## config.mk

```make
export PLATFORM = asap7
export DESIGN_NAME = decodifica_hamming_secded
export DESIGN_NICKNAME = d
export VERILOG_FILES = /design/src/rtl/decodifica_hamming_secded.sv
export SDC_FILE = /design/constraint.sdc
export NUM_CORES = 1
export LEC_CHECK = 0
export ABC_AREA = 1
export BUFFER_PORTS_ARGS = -buffer_cell BUFx4_ASAP7_75t_R
export CAP_MARGIN = 20
export CELL_PAD_IN_SITES_DETAIL_PLACEMENT = 0
export CELL_PAD_IN_SITES_GLOBAL_PLACEMENT = 1
export CORE_AREA = 1 1 14.4 14.6
export CORNER = BC
export DETAILED_ROUTE_END_ITERATION = 10
export DIE_AREA = 0 0 15.4 15.6
export GPL_TIMING_DRIVEN = 0
export PLACE_DENSITY = 0.66
export SLEW_MARGIN = 5
export SYNTH_ARGS = -nofsm -noshare
export SYNTH_HDL_FRONTEND = slang
export SYNTH_SLANG_ARGS = --single-unit
```

## constraint.sdc

```tcl
# times in ps, capacitances in fF
create_clock -name clk -period 270 [get_ports clk]
set_input_delay 54 -clock clk [delete_from_list [all_inputs] [get_ports clk]]
set_output_delay 54 -clock clk [all_outputs]
set_load 2 [all_outputs]
```

## src/rtl/decodifica_hamming_secded.sv

```systemverilog
// Pipelined Hamming SEC/SECDED decoder with a valid/ready stream interface.
// Stage 1 computes the syndrome and overall parity of the received word.
// Stage 2 classifies the error, corrects the data and presents the result.
// Saturating counters track corrected and uncorrectable words that the
// consumer actually accepted.
module decodifica_hamming_secded #(
    parameter int R      = 4,
    parameter int SECDED = 1,
    parameter int CONT_W = 16
) (
    input  logic                              clk,
    input  logic                              rst_n,
    input  logic [(2**R)-1+SECDED-1:0]        entrada,
    input  logic                              entrada_valida,
    output logic                              entrada_pronta,
    output logic [(2**R)-1-R-1:0]             saida,
    output logic [R-1:0]                      sindrome,
    output logic                              erro_corrigido,
    output logic                              erro_nao_corrigivel,
    output logic                              saida_valida,
    input  logic                              saida_pronta,
    input  logic                              limpa_contadores,
    output logic [CONT_W-1:0]                 cont_corrigidos,
    output logic [CONT_W-1:0]                 cont_nao_corrigiveis
);

    localparam int N = (2**R) - 1;
    localparam int K = N - R;

    // Code position (1-based) that carries data bit k; data bits occupy
    // every position that is not a power of two, in ascending order.
    function automatic int posicaoDado(input int k);
        int contador;
        int resultado;
        contador  = 0;
        resultado = 0;
        for (int pos = 1; pos <= N; pos++) begin
            if ((pos & (pos - 1)) != 0) begin
                if (contador == k) begin
                    resultado = pos;
                end
                contador++;
            end
        end
        return resultado;
    endfunction

    // ------------------------------------------------------------------
    // Pipeline control
    // ------------------------------------------------------------------
    logic avanca;
    logic handshake;

    // Stage 1 state
    logic [K-1:0] dados1_q,     dados1_d;
    logic         valido1_q,    valido1_d;
    logic [R-1:0] sindrome1_q,  sindrome1_d;
    logic         paridade1_q,  paridade1_d;

    // Stage 2 state (drives the outputs)
    logic [K-1:0] saida_q,      saida_d;
    logic [R-1:0] sindrome2_q,  sindrome2_d;
    logic         corrigido_q,  corrigido_d;
    logic         naoCorr_q,    naoCorr_d;
    logic         valido2_q,    valido2_d;

    // Counters
    logic [CONT_W-1:0] contCorr_q, contCorr_d;
    logic [CONT_W-1:0] contNao_q,  contNao_d;

    // Combinational helpers
    logic [K-1:0] dadosEntrada;
    logic [R-1:0] sindromeEntrada;
    logic         paridadeEntrada;
    logic         corrige;
    logic         naoCorrigivel;
    logic [K-1:0] dadosCorrigidos;

    assign avanca         = !valido2_q || saida_pronta;
    assign entrada_pronta = avanca;
    assign handshake      = valido2_q && saida_pronta;

    // ------------------------------------------------------------------
    // Stage 1: syndrome and overall parity of the incoming word
    // ------------------------------------------------------------------

    // Syndrome bit j is the XOR of every position whose index has bit j set.
    always_comb begin
        sindromeEntrada = '0;
        for (int pos = 1; pos <= N; pos++) begin
            for (int j = 0; j < R; j++) begin
                if (((pos >> j) & 1) == 1) begin
                    sindromeEntrada[j] = sindromeEntrada[j] ^ entrada[pos-1];
                end
            end
        end
    end

    assign paridadeEntrada = ^entrada;

    // Only the data positions need to travel down the pipe; the parity
    // positions are fully summarised by the syndrome and parity bits.
    for (genvar k = 0; k < K; k++) begin : g_dados
        localparam int P = posicaoDado(k);
        assign dadosEntrada[k]    = entrada[P-1];
        assign dadosCorrigidos[k] = dados1_q[k] ^ (corrige && (sindrome1_q == R'(P)));
    end

    // Stage 1 loads a new slot whenever the pipe advances, otherwise holds.
    always_comb begin
        dados1_d    = dados1_q;
        valido1_d   = valido1_q;
        sindrome1_d = sindrome1_q;
        paridade1_d = paridade1_q;
        if (avanca) begin
            dados1_d    = dadosEntrada;
            valido1_d   = entrada_valida;
            sindrome1_d = sindromeEntrada;
            paridade1_d = paridadeEntrada;
        end
    end

    // Stage 1 registers.
    always_ff @(posedge clk or negedge rst_n) begin
        if (!rst_n) begin
            dados1_q    <= '0;
            valido1_q   <= 1'b0;
            sindrome1_q <= '0;
            paridade1_q <= 1'b0;
        end else begin
            dados1_q    <= dados1_d;
            valido1_q   <= valido1_d;
            sindrome1_q <= sindrome1_d;
            paridade1_q <= paridade1_d;
        end
    end

    // ------------------------------------------------------------------
    // Stage 2: classification, correction and output registers
    // ------------------------------------------------------------------

    // With the extended bit, odd parity means a single error (possibly in
    // the extended bit itself when the syndrome is zero) and even parity
    // with a non-zero syndrome means a double error left uncorrected.
    always_comb begin
        corrige       = 1'b0;
        naoCorrigivel = 1'b0;
        if (SECDED != 0) begin
            if (paridade1_q) begin
                corrige = 1'b1;
            end else if (sindrome1_q != '0) begin
                naoCorrigivel = 1'b1;
            end
        end else if (sindrome1_q != '0) begin
            corrige = 1'b1;
        end
    end

    // Stage 2 captures the classified slot on advance; bubbles keep flags low.
    always_comb begin
        saida_d     = saida_q;
        sindrome2_d = sindrome2_q;
        corrigido_d = corrigido_q;
        naoCorr_d   = naoCorr_q;
        valido2_d   = valido2_q;
        if (avanca) begin
            saida_d     = dadosCorrigidos;
            sindrome2_d = sindrome1_q;
            corrigido_d = corrige && valido1_q;
            naoCorr_d   = naoCorrigivel && valido1_q;
            valido2_d   = valido1_q;
        end
    end

    // Stage 2 registers.
    always_ff @(posedge clk or negedge rst_n) begin
        if (!rst_n) begin
            saida_q     <= '0;
            sindrome2_q <= '0;
            corrigido_q <= 1'b0;
            naoCorr_q   <= 1'b0;
            valido2_q   <= 1'b0;
        end else begin
            saida_q     <= saida_d;
            sindrome2_q <= sindrome2_d;
            corrigido_q <= corrigido_d;
            naoCorr_q   <= naoCorr_d;
            valido2_q   <= valido2_d;
        end
    end

    assign saida               = saida_q;
    assign sindrome            = sindrome2_q;
    assign erro_corrigido      = corrigido_q;
    assign erro_nao_corrigivel = naoCorr_q;
    assign saida_valida        = valido2_q;

    // ------------------------------------------------------------------
    // Error statistics
    // ------------------------------------------------------------------

    // Counters step only on an accepted word, saturate at all-ones, and a
    // clear request overrides any increment in the same cycle.
    always_comb begin
        contCorr_d = contCorr_q;
        contNao_d  = contNao_q;
        if (limpa_contadores) begin
            contCorr_d = '0;
            contNao_d  = '0;
        end else if (handshake) begin
            if (corrigido_q && (contCorr_q != '1)) begin
                contCorr_d = contCorr_q + 1'b1;
            end
            if (naoCorr_q && (contNao_q != '1)) begin
                contNao_d = contNao_q + 1'b1;
            end
        end
    end

    // Counter registers.
    always_ff @(posedge clk or negedge rst_n) begin
        if (!rst_n) begin
            contCorr_q <= '0;
            contNao_q  <= '0;
        end else begin
            contCorr_q <= contCorr_d;
            contNao_q  <= contNao_d;
        end
    end

    assign cont_corrigidos      = contCorr_q;
    assign cont_nao_corrigiveis = contNao_q;

endmodule

```

# ---- After elaboration in Yosys (flattened, before gate mapping)
# Cells that the tools add are included.
dict set report word_totals {
  regBits 67
  latch_bits 0
  mem_bits_rw 0
  romBits 0
  in_bits 21
  out_inout_bits 51
  wordCells 99
  mem_count 0
}
dict set report op_classes {
  n_addsub 2
  mul 0
  div 0
  order_cmp 0
  n_eq_ne 13
  shifts 0
  n_mux 9
  bitwise_logic 39
  n_reduce_logical 25
}
# cell n
set ops {}
lappend ops {{$mux W16} 6}
lappend ops {{$xor A1 B1 Y1} 39}
lappend ops {{$add A16 B1 Y16 const B} 2}
lappend ops {{$ne A16 B16 Y1 const B} 2}
lappend ops {{$eq A4 B4 Y1 const B} 7}
lappend ops {{$logic_and A1 B1 Y1} 16}
lappend ops {{$reduce_xor A16 Y1} 1}
lappend ops {{$eq A4 B3 Y1 const B} 3}
lappend ops {{$reduce_bool A2 Y1} 3}
lappend ops {{$eq A4 B2 Y1 const B} 1}
lappend ops {{$reduce_and A2 Y1} 2}
lappend ops {{$reduce_bool A4 Y1} 1}
lappend ops {{$mux W1} 3}
lappend ops {{$logic_not A1 Y1} 1}
lappend ops {{$logic_or A1 B1 Y1} 1}

# ---- Longest topological paths before layout
# Gate-level depths: netlist of the first run.
dict set report depth {
  word_depth 7
  depth_mapped 9
  ltp_nobuf 9
}

# ---- Least setup slack after synthesis of the first run
# OpenSTA, ideal clock, no wires.
dict set report synth_path {
  path_type {reg-to-reg}
  from {register contNao_q[0] (netlist: cont_nao_corrigiveis[0])}
  to {register contNao_q[1] (netlist: cont_nao_corrigiveis[1])}
  setup_ps 14.9
  arrival_time_ps 182.0
  required_time_ps 255.1
  path_slack_ps 73.0
  stages_incl_launch_ff 10
  n_path_buf 1
  period_less_slack_ps 197.0
  path_cell_list {DFFASRHQNx1 NOR2x2 NAND2x2 NOR2x2 NAND2x1 OAI21x1 BUFx6f NOR2x2 OAI21x1 NOR2x1}
}
dict set report synth_between {
  elab_chain_cells 4
  word_cells_on_any_way 8
}
# item line
set synth_rtl {}
lappend synth_rtl {{start: declaration} 69} ;# logic [CONT_W-1:0] contNao_q, contNao_d;
lappend synth_rtl {{start signal: assignment} 227} ;# contNao_q <= contNao_d;
lappend synth_rtl {{$add A16 B1 Y16 / $ne A16 B16 Y1 (equally long branches)} {215, 214}}
lappend synth_rtl {{$mux W16 / $logic_and A1 B1 Y1 (equally long branches)} 214} ;# if (naoCorr_q && (contNao_q != '1)) begin
lappend synth_rtl {{$mux W16 / $reduce_bool A2 Y1 (equally long branches)} --}
lappend synth_rtl {{$mux W16 / $reduce_and A2 Y1 (equally long branches)} --}
# Several ways; a longest one is shown, not always the timed one. The select of a mux whose other input is x is not followed.
# A chain may end at the register's enable or synchronous reset.

# ---- Final worst setup path of the first run
dict set report layout_path {
  from {register valido2_q (netlist: saida_valida)}
  to {output port entrada_pronta}
}
dict set report layout_between {
  elab_chain_cells 2
}
# item line
set layout_rtl {}
lappend layout_rtl {{start: declaration} 65} ;# logic valido2_q, valido2_d;
lappend layout_rtl {{start signal: assignment} 188} ;# valido2_q <= valido2_d;
lappend layout_rtl {{$logic_not A1 Y1} 79} ;# assign avanca = !valido2_q || saida_pronta;
lappend layout_rtl {{$logic_or A1 B1 Y1} 79}
lappend layout_rtl {{end: declaration} 15} ;# output logic entrada_pronta,
# No other way between the ends.

==> impl_metrics.env, run 1 <==
export IMPL_numCtsBuffers=9
export IMPL_synth_area_per_cell_um2=0.137
export IMPL_die_y_um=15.6
export IMPL_syn_area_um2=61.3
export IMPL_critPathMaxStageDelay_ps=51
export IMPL_hp_class="in2reg"
export IMPL_cp_cell_sequence="NOR2x2, INVx1, BUFx2, BUFx4"
export IMPL_cp_endpoint="entrada_pronta"
export IMPL_multiInputGateArea_um2=31.6
export IMPL_tritoncts="done"
export IMPL_hold_viol_final=0
export IMPL_clkTransAtPathRegs_ps=15
export IMPL_track_usage_pct=6.38
export IMPL_num_rows=50
export IMPL_cp_end_kind="output port"
export IMPL_grt_max_degree=68
export IMPL_peakVddDrop_v=0.00290
export IMPL_slew_headroom_pct=57.2
export IMPL_finalCriticalPeriod_ps=254
export IMPL_post_synth_top_area_cell="DFFASRHQNx1"
export IMPL_synth_seq_cells=67
export IMPL_reg2reg_depth=9
export IMPL_dr_pass1_iters=3
export IMPL_drc=0
export IMPL_num_vias=4086
export IMPL_drt_antenna_violating_nets=0
export IMPL_start_util_pct=34.0
export IMPL_wl_per_cell_um=1.73
export IMPL_port_buffers=70
export IMPL_cts_sinks=67
export IMPL_yosysMostFrequentCell="DFFASRHQNx1"
export IMPL_synth_common_cells="DFFASRHQNx1 (67), INVx1 (65), NOR2x1 (53)"
export IMPL_post_route_period_util_pct=94.1
export IMPL_grt_pass1_vias=3970
export IMPL_cts_max_level=3
export IMPL_worstMarginPinSlew_ps=137
export IMPL_synth_cells=447
export IMPL_cap_violations=0
export IMPL_r2r_start="cont_nao_corrigiveis[0]"
export IMPL_utilization_pct=42.4
export IMPL_coreArea_um2=180
export IMPL_nNetsFinal=615
export IMPL_finalWeightedCongestion=0.529
export IMPL_yosysSeqAreaShare_pct=41.4
export IMPL_synth_top_area_share_pct=41.4
export IMPL_cp_startpoint="saida_valida"
export IMPL_worstSkewPairLatency_ps=46
export IMPL_worstReg2RegEnd="cont_nao_corrigiveis[1]"
export IMPL_seq_area_um2=25.4
export IMPL_finalClockSkew_ps=2.67
export IMPL_worstPathArrival_ps=200
export IMPL_cp_start_kind="register"
export IMPL_via_per_inst=5.85
export IMPL_cp_max_fo=10
export IMPL_io_pins=72
export IMPL_async_flop_share_pct=100
export IMPL_dp_hpwl_um=919
export IMPL_drt_total_wl_mm=1.21
export IMPL_clock_root_buffer="BUFx4"
export IMPL_drive_gt1_share_pct=32.2
export IMPL_setup_viol=0
export IMPL_ys_types=29
export IMPL_yosysWarnings=1
export IMPL_grt_pass1_wl_mm=1.98
export IMPL_synth_flop_cell="DFFASRHQNx1"
export IMPL_tns_ps=0
export IMPL_slew_viol_final=0
export IMPL_rsz0062_at_grt="false"
export IMPL_dieArea_um2=240
export IMPL_grt_overflow=0
export IMPL_power_leakage_nw=39.6
export IMPL_cpMaxStageDelayCell="DFFASRHQNx1"
export IMPL_reg2reg_slack_ps=55
export IMPL_fmax_mhz=3940
export IMPL_area_delta_synth_final_pct=24.5
export IMPL_p_per_area_mw_per_mm2=14400
export IMPL_required_ps=216
export IMPL_drtIter0Drc=104
export IMPL_die_x_um=15.4
export IMPL_diodes=0
export IMPL_worstSetupPathType="reg2out"
export IMPL_status="complete, no violations"
export IMPL_clk_path_buf_depth=2
export IMPL_nFillCells=969
export IMPL_ys_top_cells_by_area="DFFASRHQNx1 (41%), XOR2x2 (9.2%), NOR2x1 (7.6%)"
-- flip-flops by register name, summed over array words and instances (netlist names) --
signal / cells
cont_corrigidos: 16
cont_nao_corrigiveis: 16
dados1_q: 11
erro_corrigido: 1
erro_nao_corrigivel: 1
paridade1_q: 1
saida: 11
saida_valida: 1
sindrome: 4
sindrome1_q: 4
valido1_q: 1
-- worst min-delay path by stage --
stage	startpoint	endpoint	slack, ps	cells after the start
6_report	entrada_valida	valido1_q	26	2
5_1_grt	entrada_valida	valido1_q	23	2
4_1_cts	entrada_valida	valido1_q	23	2
3_5_place_dp	cont_corrigidos[15]	cont_corrigidos[15]	40	1
3_3_place_gp	cont_corrigidos[15]	cont_corrigidos[15]	40	1
2_1_floorplan	rst_n	cont_corrigidos[0]	37	0
-- worst max-delay path: cells and delay by family (launching register included) --
kind	cells	cell delay, ps
flip-flops	1	51
buffers and inverters	3	76
AND/OR/NAND/NOR	1	22
-- through the flow --
| stage | instances | hold WS (ps) | worst slack, ps | instance area [um2] | power, mW |
|---|---|---|---|---|---|
| floorplan | 513 | 37.1 | 73.0 | 64.2 | 0.681 |
| global placement | 683 | 39.8 | 32.1 | 74.2 | 0.795 |
| detailed placement | 683 | 40.3 | 31.9 | 74.2 | 0.797 |
| CTS | 699 | 23.2 | 1.68 | 76.2 | 1.11 |
| global route | 699 | 22.7 | 3.25 | 76.3 | 1.14 |
| finish | 699 | 25.8 | 15.9 | 76.3 | 1.10 |
-- logic make-up after synthesis --
family / share of synthesized area (%)
flip-flops: 41.4
AO/OA/AOI/OAI: 12.0
buffers and inverters: 6.97
AND/OR/NAND/NOR: 26.7
XOR/XNOR: 12.8
other: 0.0714
-- where the power goes --
group | switching, mW | internal [mW]
clock network | 0.134 | 0.180
logic | 0.190 | 0.216
registers | 0.0383 | 0.342
-- layer usage --
metal | part of all wire [%] | wire length (um) | global-route usage, % | vias to the layer above
M1 | - | - | - | 1609
M2 | 40 | 487 | 14.1 | 2251
M3 | 50 | 607 | 13.0 | 181
M4 | 5.9 | 71 | 1.58 | 45
M5 | 3.5 | 42 | 2.51 | 0
M6 | 0 | 0 | 0 | 0
M7 | 0 | 0 | 0 | -
-- timing repair --
| item | in CTS | in global routing |
|---|---|---|
| hold buffers | 0 | 0 |
| gates resized for setup | 0 | 1 |
| setup endpoints to repair | 0 | 1 |
| setup buffers | 0 | 0 |
-- final cells by class --
cell class	count	area share (%)
buffer	13	1.45
clock buffer	16	2.62
inverter	70	4.15
multi-input combinational	296	41.5
sequential	67	33.3
tap	100	3.82
tie	67	3.84
timing repair buffer	70	9.36
-- cell usage in the layout (no fill, tap or decap) --
cell type | netlist | final
BUFx4 | 0 | 79
OR2x2 | 1 | 1
INVx4 | 1 | 1
INVx1 | 65 | 65
OAI21x1 | 11 | 11
AOI21x1 | 16 | 16
AND2x2 | 26 | 26
AO32x1 | 2 | 2
AOI211x1 | 1 | 1
BUFx6f | 2 | 2
OA21x2 | 4 | 4
BUFx2 | 10 | 12
NAND2x2 | 2 | 2
XNOR2x2 | 14 | 14
OR3x1 | 4 | 4
BUFx12 | 0 | 1
OR5x1 | 4 | 4
DFFASRHQNx1 | 67 | 67
XOR2x2 | 35 | 35
NOR2x2 | 6 | 7
NAND2x1 | 52 | 52
TIEHIx1 | 1 | 67
AO21x1 | 39 | 39
AND4x1 | 1 | 1
OR4x1 | 1 | 1
INVx2 | 4 | 4
AND3x1 | 17 | 17
BUFx8 | 0 | 4
BUFx3 | 1 | 1
NOR2x1 | 53 | 52
NAND3x1 | 5 | 5
NOR3x1 | 2 | 2
Note: power is estimated with default switching activity, not from simulation.
==> run 2, diff against run 1 <==
--- a/config.mk
+++ b/config.mk
@@ -10,12 +10,12 @@
 export CAP_MARGIN = 20
 export CELL_PAD_IN_SITES_DETAIL_PLACEMENT = 0
 export CELL_PAD_IN_SITES_GLOBAL_PLACEMENT = 1
-export CORE_AREA = 1 1 14.4 14.6
+export CORE_AREA = 1 1 12.7 12.9
 export CORNER = BC
 export DETAILED_ROUTE_END_ITERATION = 10
-export DIE_AREA = 0 0 15.4 15.6
+export DIE_AREA = 0 0 13.7 13.9
 export GPL_TIMING_DRIVEN = 0
-export PLACE_DENSITY = 0.66
+export PLACE_DENSITY = 0.82
 export SLEW_MARGIN = 5
 export SYNTH_ARGS = -nofsm -noshare
 export SYNTH_HDL_FRONTEND = slang
==> constraint.sdc (replaced) <==
# times in ps, capacitances in fF
create_clock -name clk -period 250 [get_ports clk]
set_input_delay 50 -clock clk [delete_from_list [all_inputs] [get_ports clk]]
set_output_delay 50 -clock clk [all_outputs]
set_load 2 [all_outputs]
==> impl_metrics.env, run 2 (synthesis gave the netlist of run 1 again) <==
export IMPL_grt_max_degree=68
export IMPL_track_usage_pct=7.58
export IMPL_crit_family="buffers and inverters"
export IMPL_coreArea_um2=135
export IMPL_grt_overflow=0
export IMPL_final_common_cell="BUFx4"
export IMPL_netSwitchingFraction_pct=35.2
export IMPL_reg2reg_slack_ps=34
export IMPL_layout_setup_ws_ps=11.3
export IMPL_p_int_uw=745
export IMPL_nFillCells=736
export IMPL_clk_path_buf_depth=2
export IMPL_slew_viol_final=0
export IMPL_clkPwrFrac_pct=26.2
export IMPL_rsz0062_at_grt="false"
export IMPL_die_y_um=13.9
export IMPL_via_per_inst=5.92
export IMPL_fmax_mhz=4190
export IMPL_finalClockSkew_ps=2.65
export IMPL_cp_max_fo=10
export IMPL_gr_usage_m2_pct=15.9
export IMPL_reg2reg_depth=9
export IMPL_slew_headroom_pct=58.2
export IMPL_most_common_layout_cells="BUFx4 (79), DFFASRHQNx1 (67), TIEHIx1 (67), INVx1 (64)"
export IMPL_cap_violations=0
export IMPL_dp_hpwl_um=874
export IMPL_port_buffers=70
export IMPL_cp_start_kind="register"
export IMPL_wl_per_cell_um=1.66
export IMPL_tritoncts="done"
export IMPL_worstPathArrival_ps=189
export IMPL_cp_cell_sequence="NOR2x2, INVx2, BUFx3, BUFx4"
export IMPL_num_vias=4055
export IMPL_cts_sinks=67
export IMPL_required_ps=200
export IMPL_combPwrFrac_pct=38.1
export IMPL_power_leakage_nw=39.5
export IMPL_start_util_pct=45.3
export IMPL_num_rows=43
export IMPL_worstSkewPairLatency_ps=47
export IMPL_use_m4_pct=1.74
export IMPL_die_x_um=13.7
export IMPL_area_delta_synth_final_pct=23.5
export IMPL_setup_viol=0
export IMPL_grt_pass1_vias=3955
export IMPL_post_route_period_util_pct=95.5
export IMPL_cts_max_level=3
export IMPL_clock_root_buffer="BUFx4"
export IMPL_seqPwrFrac_pct=35.7
export IMPL_numCtsBuffers=9
export IMPL_drt_antenna_violating_nets=0
export IMPL_io_pins=72
export IMPL_drc=0
export IMPL_r2r_start="cont_nao_corrigiveis[0]"
export IMPL_use_m3_pct=16.2
export IMPL_critPathMaxStageDelay_ps=52
export IMPL_hp_class="in2reg"
export IMPL_p_sw_uw=405
export IMPL_clkTransAtPathRegs_ps=17
export IMPL_p_per_area_mw_per_mm2=15200
export IMPL_diodes=0
export IMPL_postCtsSetupBuffers=0
export IMPL_worstReg2RegEnd="cont_nao_corrigiveis[1]"
export IMPL_hold_viol_final=0
export IMPL_dr_pass1_iters=3
export IMPL_worstMarginPinSlew_ps=134
export IMPL_drive_gt1_share_pct=32.4
export IMPL_hold_buffers=0
export IMPL_finalCriticalPeriod_ps=239
export IMPL_nNetsFinal=615
export IMPL_preCtsSetupSlack_ps=21.3
export IMPL_tns_ps=0
export IMPL_dieArea_um2=190
export IMPL_cpMaxStageDelayCell="DFFASRHQNx1"
export IMPL_grt_pass1_wl_mm=1.87
export IMPL_whs_path_depth=2
export IMPL_status="complete, no violations"
export IMPL_worst_path_buf_inv=3
export IMPL_grt_most_used_layer="M3"
export IMPL_finalWeightedCongestion=0.569
export IMPL_drt_total_wl_mm=1.13
export IMPL_min_delay_start="entrada_valida"
export IMPL_worstSetupPathType="reg2out"
export IMPL_cp_end_kind="output port"
export IMPL_peakVddDrop_v=0.00553
export IMPL_drtIter0Drc=94
export IMPL_hold_path_end="valido1_q"
## run 2: worst max path at each step
stage                              endpoint  cells after the start                     from
floorplan           cont_nao_corrigiveis[1]                      9  cont_nao_corrigiveis[0]
global placement             entrada_pronta                      5             saida_pronta
detailed placement           entrada_pronta                      5             saida_pronta
CTS                          entrada_pronta                      4             saida_valida
global route                 entrada_pronta                      4             saida_valida
finish                       entrada_pronta                      4             saida_valida
## run 2: power groups by stage
| stage | Sequential, mW | Clock, mW | Combinational (mW) |
|---|---|---|---|
| floorplan | 0.413 | 0 | 0.322 |
| global placement | 0.417 | 0 | 0.437 |
| detailed placement | 0.418 | 0 | 0.439 |
| CTS | 0.410 | 0.307 | 0.441 |
| global route | 0.413 | 0.319 | 0.458 |
| finish | 0.410 | 0.301 | 0.438 |
## run 2: cell type report
cell class	instances	area, um2	share of cell area, %
repair buffers	70	7.14	9.44
tie cells	67	2.93	3.87
well taps	86	2.51	3.31
flip-flops and latches	67	25.4	33.6
multi-input cells	296	31.6	41.8
plain buffers	13	1.12	1.48
inverters	70	3.18	4.20
clock buffers	11	1.33	1.75
clock inverters	5	0.423	0.559
## run 2: timing repair
action / CTS / global route
endpoints found under the hold margin: 0 / 0
resized for setup: 2 / 1
endpoints found under the setup margin: 1 / 1
## run 2: routing by layer
metal  vias up  wire length (um)
M4          44                69
M7           -                 0
M1        1609                 -
M5           0                43
M3         173               597
M6           0                 0
M2        2229               424
## run 2: worst reg2reg max path, stage delays in order (launching register included)
cell and delay [ps]:
DFFASRHQNx1 59, NOR2x2 20, NAND2x2 16, NOR2x2 13, NAND2x1 15, OAI21x1 24, BUFx6f 27, NOR2x2 11
OAI21x1 9, NOR2x1 9
## run 2: through the flow
stage               cell area [um2]  hold WS (ps)  total power, mW  util, %  cells
floorplan                      64.2          33.1            0.735        -    513
global placement               73.8          39.7            0.854     54.5    669
detailed placement             73.8          40.1            0.857     54.5    669
CTS                            75.7          19.5             1.16     55.9    685
global route                   75.7          19.3             1.19     55.9    685
finish                         75.7          21.0             1.15     55.9    685
==> run 3, diff against run 2 <==
--- a/config.mk
+++ b/config.mk
@@ -5,16 +5,15 @@
 export SDC_FILE = /design/constraint.sdc
 export NUM_CORES = 1
 export LEC_CHECK = 0
-export ABC_AREA = 1
+export ABC_AREA = 0
 export BUFFER_PORTS_ARGS = -buffer_cell BUFx4_ASAP7_75t_R
 export CAP_MARGIN = 20
 export CELL_PAD_IN_SITES_DETAIL_PLACEMENT = 0
 export CELL_PAD_IN_SITES_GLOBAL_PLACEMENT = 1
-export CORE_AREA = 1 1 12.7 12.9
+export CORE_AREA = 1 1 12 12.2
 export CORNER = BC
 export DETAILED_ROUTE_END_ITERATION = 10
-export DIE_AREA = 0 0 13.7 13.9
-export GPL_TIMING_DRIVEN = 0
+export DIE_AREA = 0 0 13 13.2
 export PLACE_DENSITY = 0.82
 export SLEW_MARGIN = 5
 export SYNTH_ARGS = -nofsm -noshare
==> impl_metrics.env, run 3 <==
export IMPL_setup_viol=0
export IMPL_p_int_uw=769
export IMPL_async_flop_share_pct=100
export IMPL_cp_startpoint="cont_nao_corrigiveis[1]"
export IMPL_clkTransAtPathRegs_ps=16
export IMPL_synth_seq_cells=67
export IMPL_dpl_instance_area_um2=66.0
export IMPL_rsz0062_at_grt="false"
export IMPL_worstSkewPairLatency_ps=46
export IMPL_peakVddDrop_v=0.00582
export IMPL_status="complete, no violations"
export IMPL_wl_m3_um=486
export IMPL_dp_hpwl_um=728
export IMPL_worstPathArrival_ps=260
export IMPL_drt_antenna_violating_nets=0
export IMPL_stdcell_count=592
export IMPL_whs_path_depth=2
export IMPL_slew_viol_final=0
export IMPL_worstSetupPathType="reg2reg"
export IMPL_worstMarginPinSlew_ps=147
export IMPL_dr_pass1_iters=4
export IMPL_hold_viol_final=0
export IMPL_grt_overflow=0
export IMPL_netSwitchingFraction_pct=32.4
export IMPL_finalClockSkew_ps=2.52
export IMPL_postCtsSetupBuffers=0
export IMPL_combPwrFrac_pct=35.6
export IMPL_die_y_um=13.2
export IMPL_clock_root_buffer="BUFx4"
export IMPL_finalWeightedCongestion=0.473
export IMPL_synth_cells=366
export IMPL_drive_gt1_share_pct=36.5
export IMPL_drt_total_wl_um=950
export IMPL_cp_cell_sequence="OR4x1, OR2x2, OR4x2, OR3x2, OAI21x1, OA211x2"
export IMPL_tritoncts="done"
export IMPL_yosysMostFrequentCell="DFFASRHQNx1"
export IMPL_ys_top_cells_by_area="DFFASRHQNx1 (47%), XNOR2x2 (10%), INVx1 (4.7%)"
export IMPL_io_pins=72
export IMPL_required_ps=283
export IMPL_utilization_pct=55.8
export IMPL_num_vias=3493
export IMPL_cts_sinks=67
export IMPL_p_sw_uw=369
export IMPL_finalCriticalPeriod_ps=227
export IMPL_cts_max_level=3
export IMPL_port_buffers=71
export IMPL_final_common_cell="BUFx4"
export IMPL_post_route_period_util_pct=90.7
export IMPL_cp_end_kind="register"
export IMPL_final_area_um2=67.8
export IMPL_wl_per_cell_um=1.60
export IMPL_fmax_mhz=4410
export IMPL_cp_max_fo=7
export IMPL_cpMaxStageDelayCell="DFFASRHQNx1"
export IMPL_tns_ps=0
export IMPL_post_cts_resized=0
export IMPL_ys_types=26
export IMPL_coreArea_um2=121
export IMPL_critPathMaxStageDelay_ps=51
export IMPL_area_delta_synth_final_pct=25.6
export IMPL_post_synth_top_area_cell="DFFASRHQNx1"
export IMPL_grt_pass1_wl_mm=1.60
export IMPL_cp_start_kind="register"
export IMPL_hp_class="in2reg"
export IMPL_reg2reg_depth=6
export IMPL_yosysSeqAreaShare_pct=47.1
export IMPL_clk_path_buf_depth=2
export IMPL_die_x_um=13
export IMPL_p_per_area_mw_per_mm2=16800
export IMPL_clkPwrFrac_pct=26.0
export IMPL_synth_common_cells="DFFASRHQNx1 (67), INVx1 (58), XNOR2x2 (35)"
export IMPL_via_per_inst=5.90
export IMPL_grt_max_degree=68
export IMPL_synth_area_per_cell_um2=0.147
export IMPL_numCtsBuffers=9
export IMPL_dieArea_um2=172
export IMPL_diodes=0
export IMPL_most_common_layout_cells="BUFx4 (80), DFFASRHQNx1 (67), TIEHIx1 (67), INVx1 (58), XNOR2x2 (35)"
export IMPL_track_usage_pct=7.12
export IMPL_reg2reg_slack_ps=23
export IMPL_hold_buffers=0
export IMPL_drtIter0Drc=58
export IMPL_seqPwrFrac_pct=38.3
export IMPL_syn_area_um2=53.9
export IMPL_grt_pass1_vias=3401
export IMPL_r2r_start="cont_nao_corrigiveis[1]"
export IMPL_hold_ws_ps=14.8
export IMPL_yosysWarnings=1
export IMPL_worstReg2RegEnd="cont_nao_corrigiveis[12]"
export IMPL_highest_layer="M5"
export IMPL_drc=0
export IMPL_cap_violations=0
export IMPL_synth_top_area_share_pct=47.1
export IMPL_dp_cells=577
export IMPL_start_util_pct=44.5
export IMPL_wl_m4_um=77
export IMPL_slew_headroom_pct=54.0
export IMPL_nNetsFinal=527
export IMPL_num_rows=41
export IMPL_synth_flop_cell="DFFASRHQNx1"
export IMPL_power_leakage_nw=35.5
export IMPL_wl_m2_um=357
export IMPL_cp_endpoint="cont_nao_corrigiveis[12]"
run 3: critical path, delay by kind of cell, from the launching register on:
| kind | cells | cell delay (ps) |
|---|---|---|
| flops | 1 | 51 |
| compound gates | 2 | 30 |
| simple gates | 4 | 132 |
run 3: power by group through the flow:
stage / Combinational [mW] / Sequential [mW] / Clock [mW]
floorplan: 0.323 / 0.417 / 0
global placement: 0.407 / 0.444 / 0
detailed placement: 0.409 / 0.444 / 0
CTS: 0.410 / 0.437 / 0.302
global route: 0.426 / 0.441 / 0.314
finish: 0.406 / 0.437 / 0.296
run 3: stage by stage:
stage	power (mW)	setup WS, ps
floorplan	0.740	32.2
global placement	0.851	29.8
detailed placement	0.854	26.4
CTS	1.15	24.9
global route	1.18	19.5
finish	1.14	23.1
run 3: final cells by class:
cell class | count | area, um2
clock buffer | 14 | 1.65
clock inverter | 1 | 0.0729
fill | 669 | 53.6
inverter | 58 | 2.54
multi-input combinational | 226 | 24.9
sequential | 67 | 25.4
tap | 82 | 2.39
tie | 67 | 2.93
timing repair buffer | 77 | 7.83
run 3: worst min-delay path by stage:
stage                      from                       end  slack [ps]
6_report       limpa_contadores  cont_nao_corrigiveis[15]          15
5_1_grt        limpa_contadores  cont_nao_corrigiveis[15]          11
4_1_cts        limpa_contadores  cont_nao_corrigiveis[15]          14
3_5_place_dp     erro_corrigido            erro_corrigido          41
3_3_place_gp     erro_corrigido            erro_corrigido          41
2_1_floorplan             rst_n        cont_corrigidos[0]          33
run 3: routing by layer:
metal | vias to the layer above | track usage [%]
M2 | 1933 | 15.3
M4 | 44 | 2.59
M7 | - | 0
M3 | 147 | 14.6
M1 | 1369 | -
M5 | 0 | 2.45
M6 | 0 | 0
run 3: cells by family (layout without fill, tap and decap cells):
family	after synthesis	after routing	synth area share (%)
compound gates	51	51	9.49
xor+xnor	53	53	15.8
buf+inv	72	150	6.59
flops	67	67	47.1
other cells	1	67	0.0811
simple gates	122	122	20.9
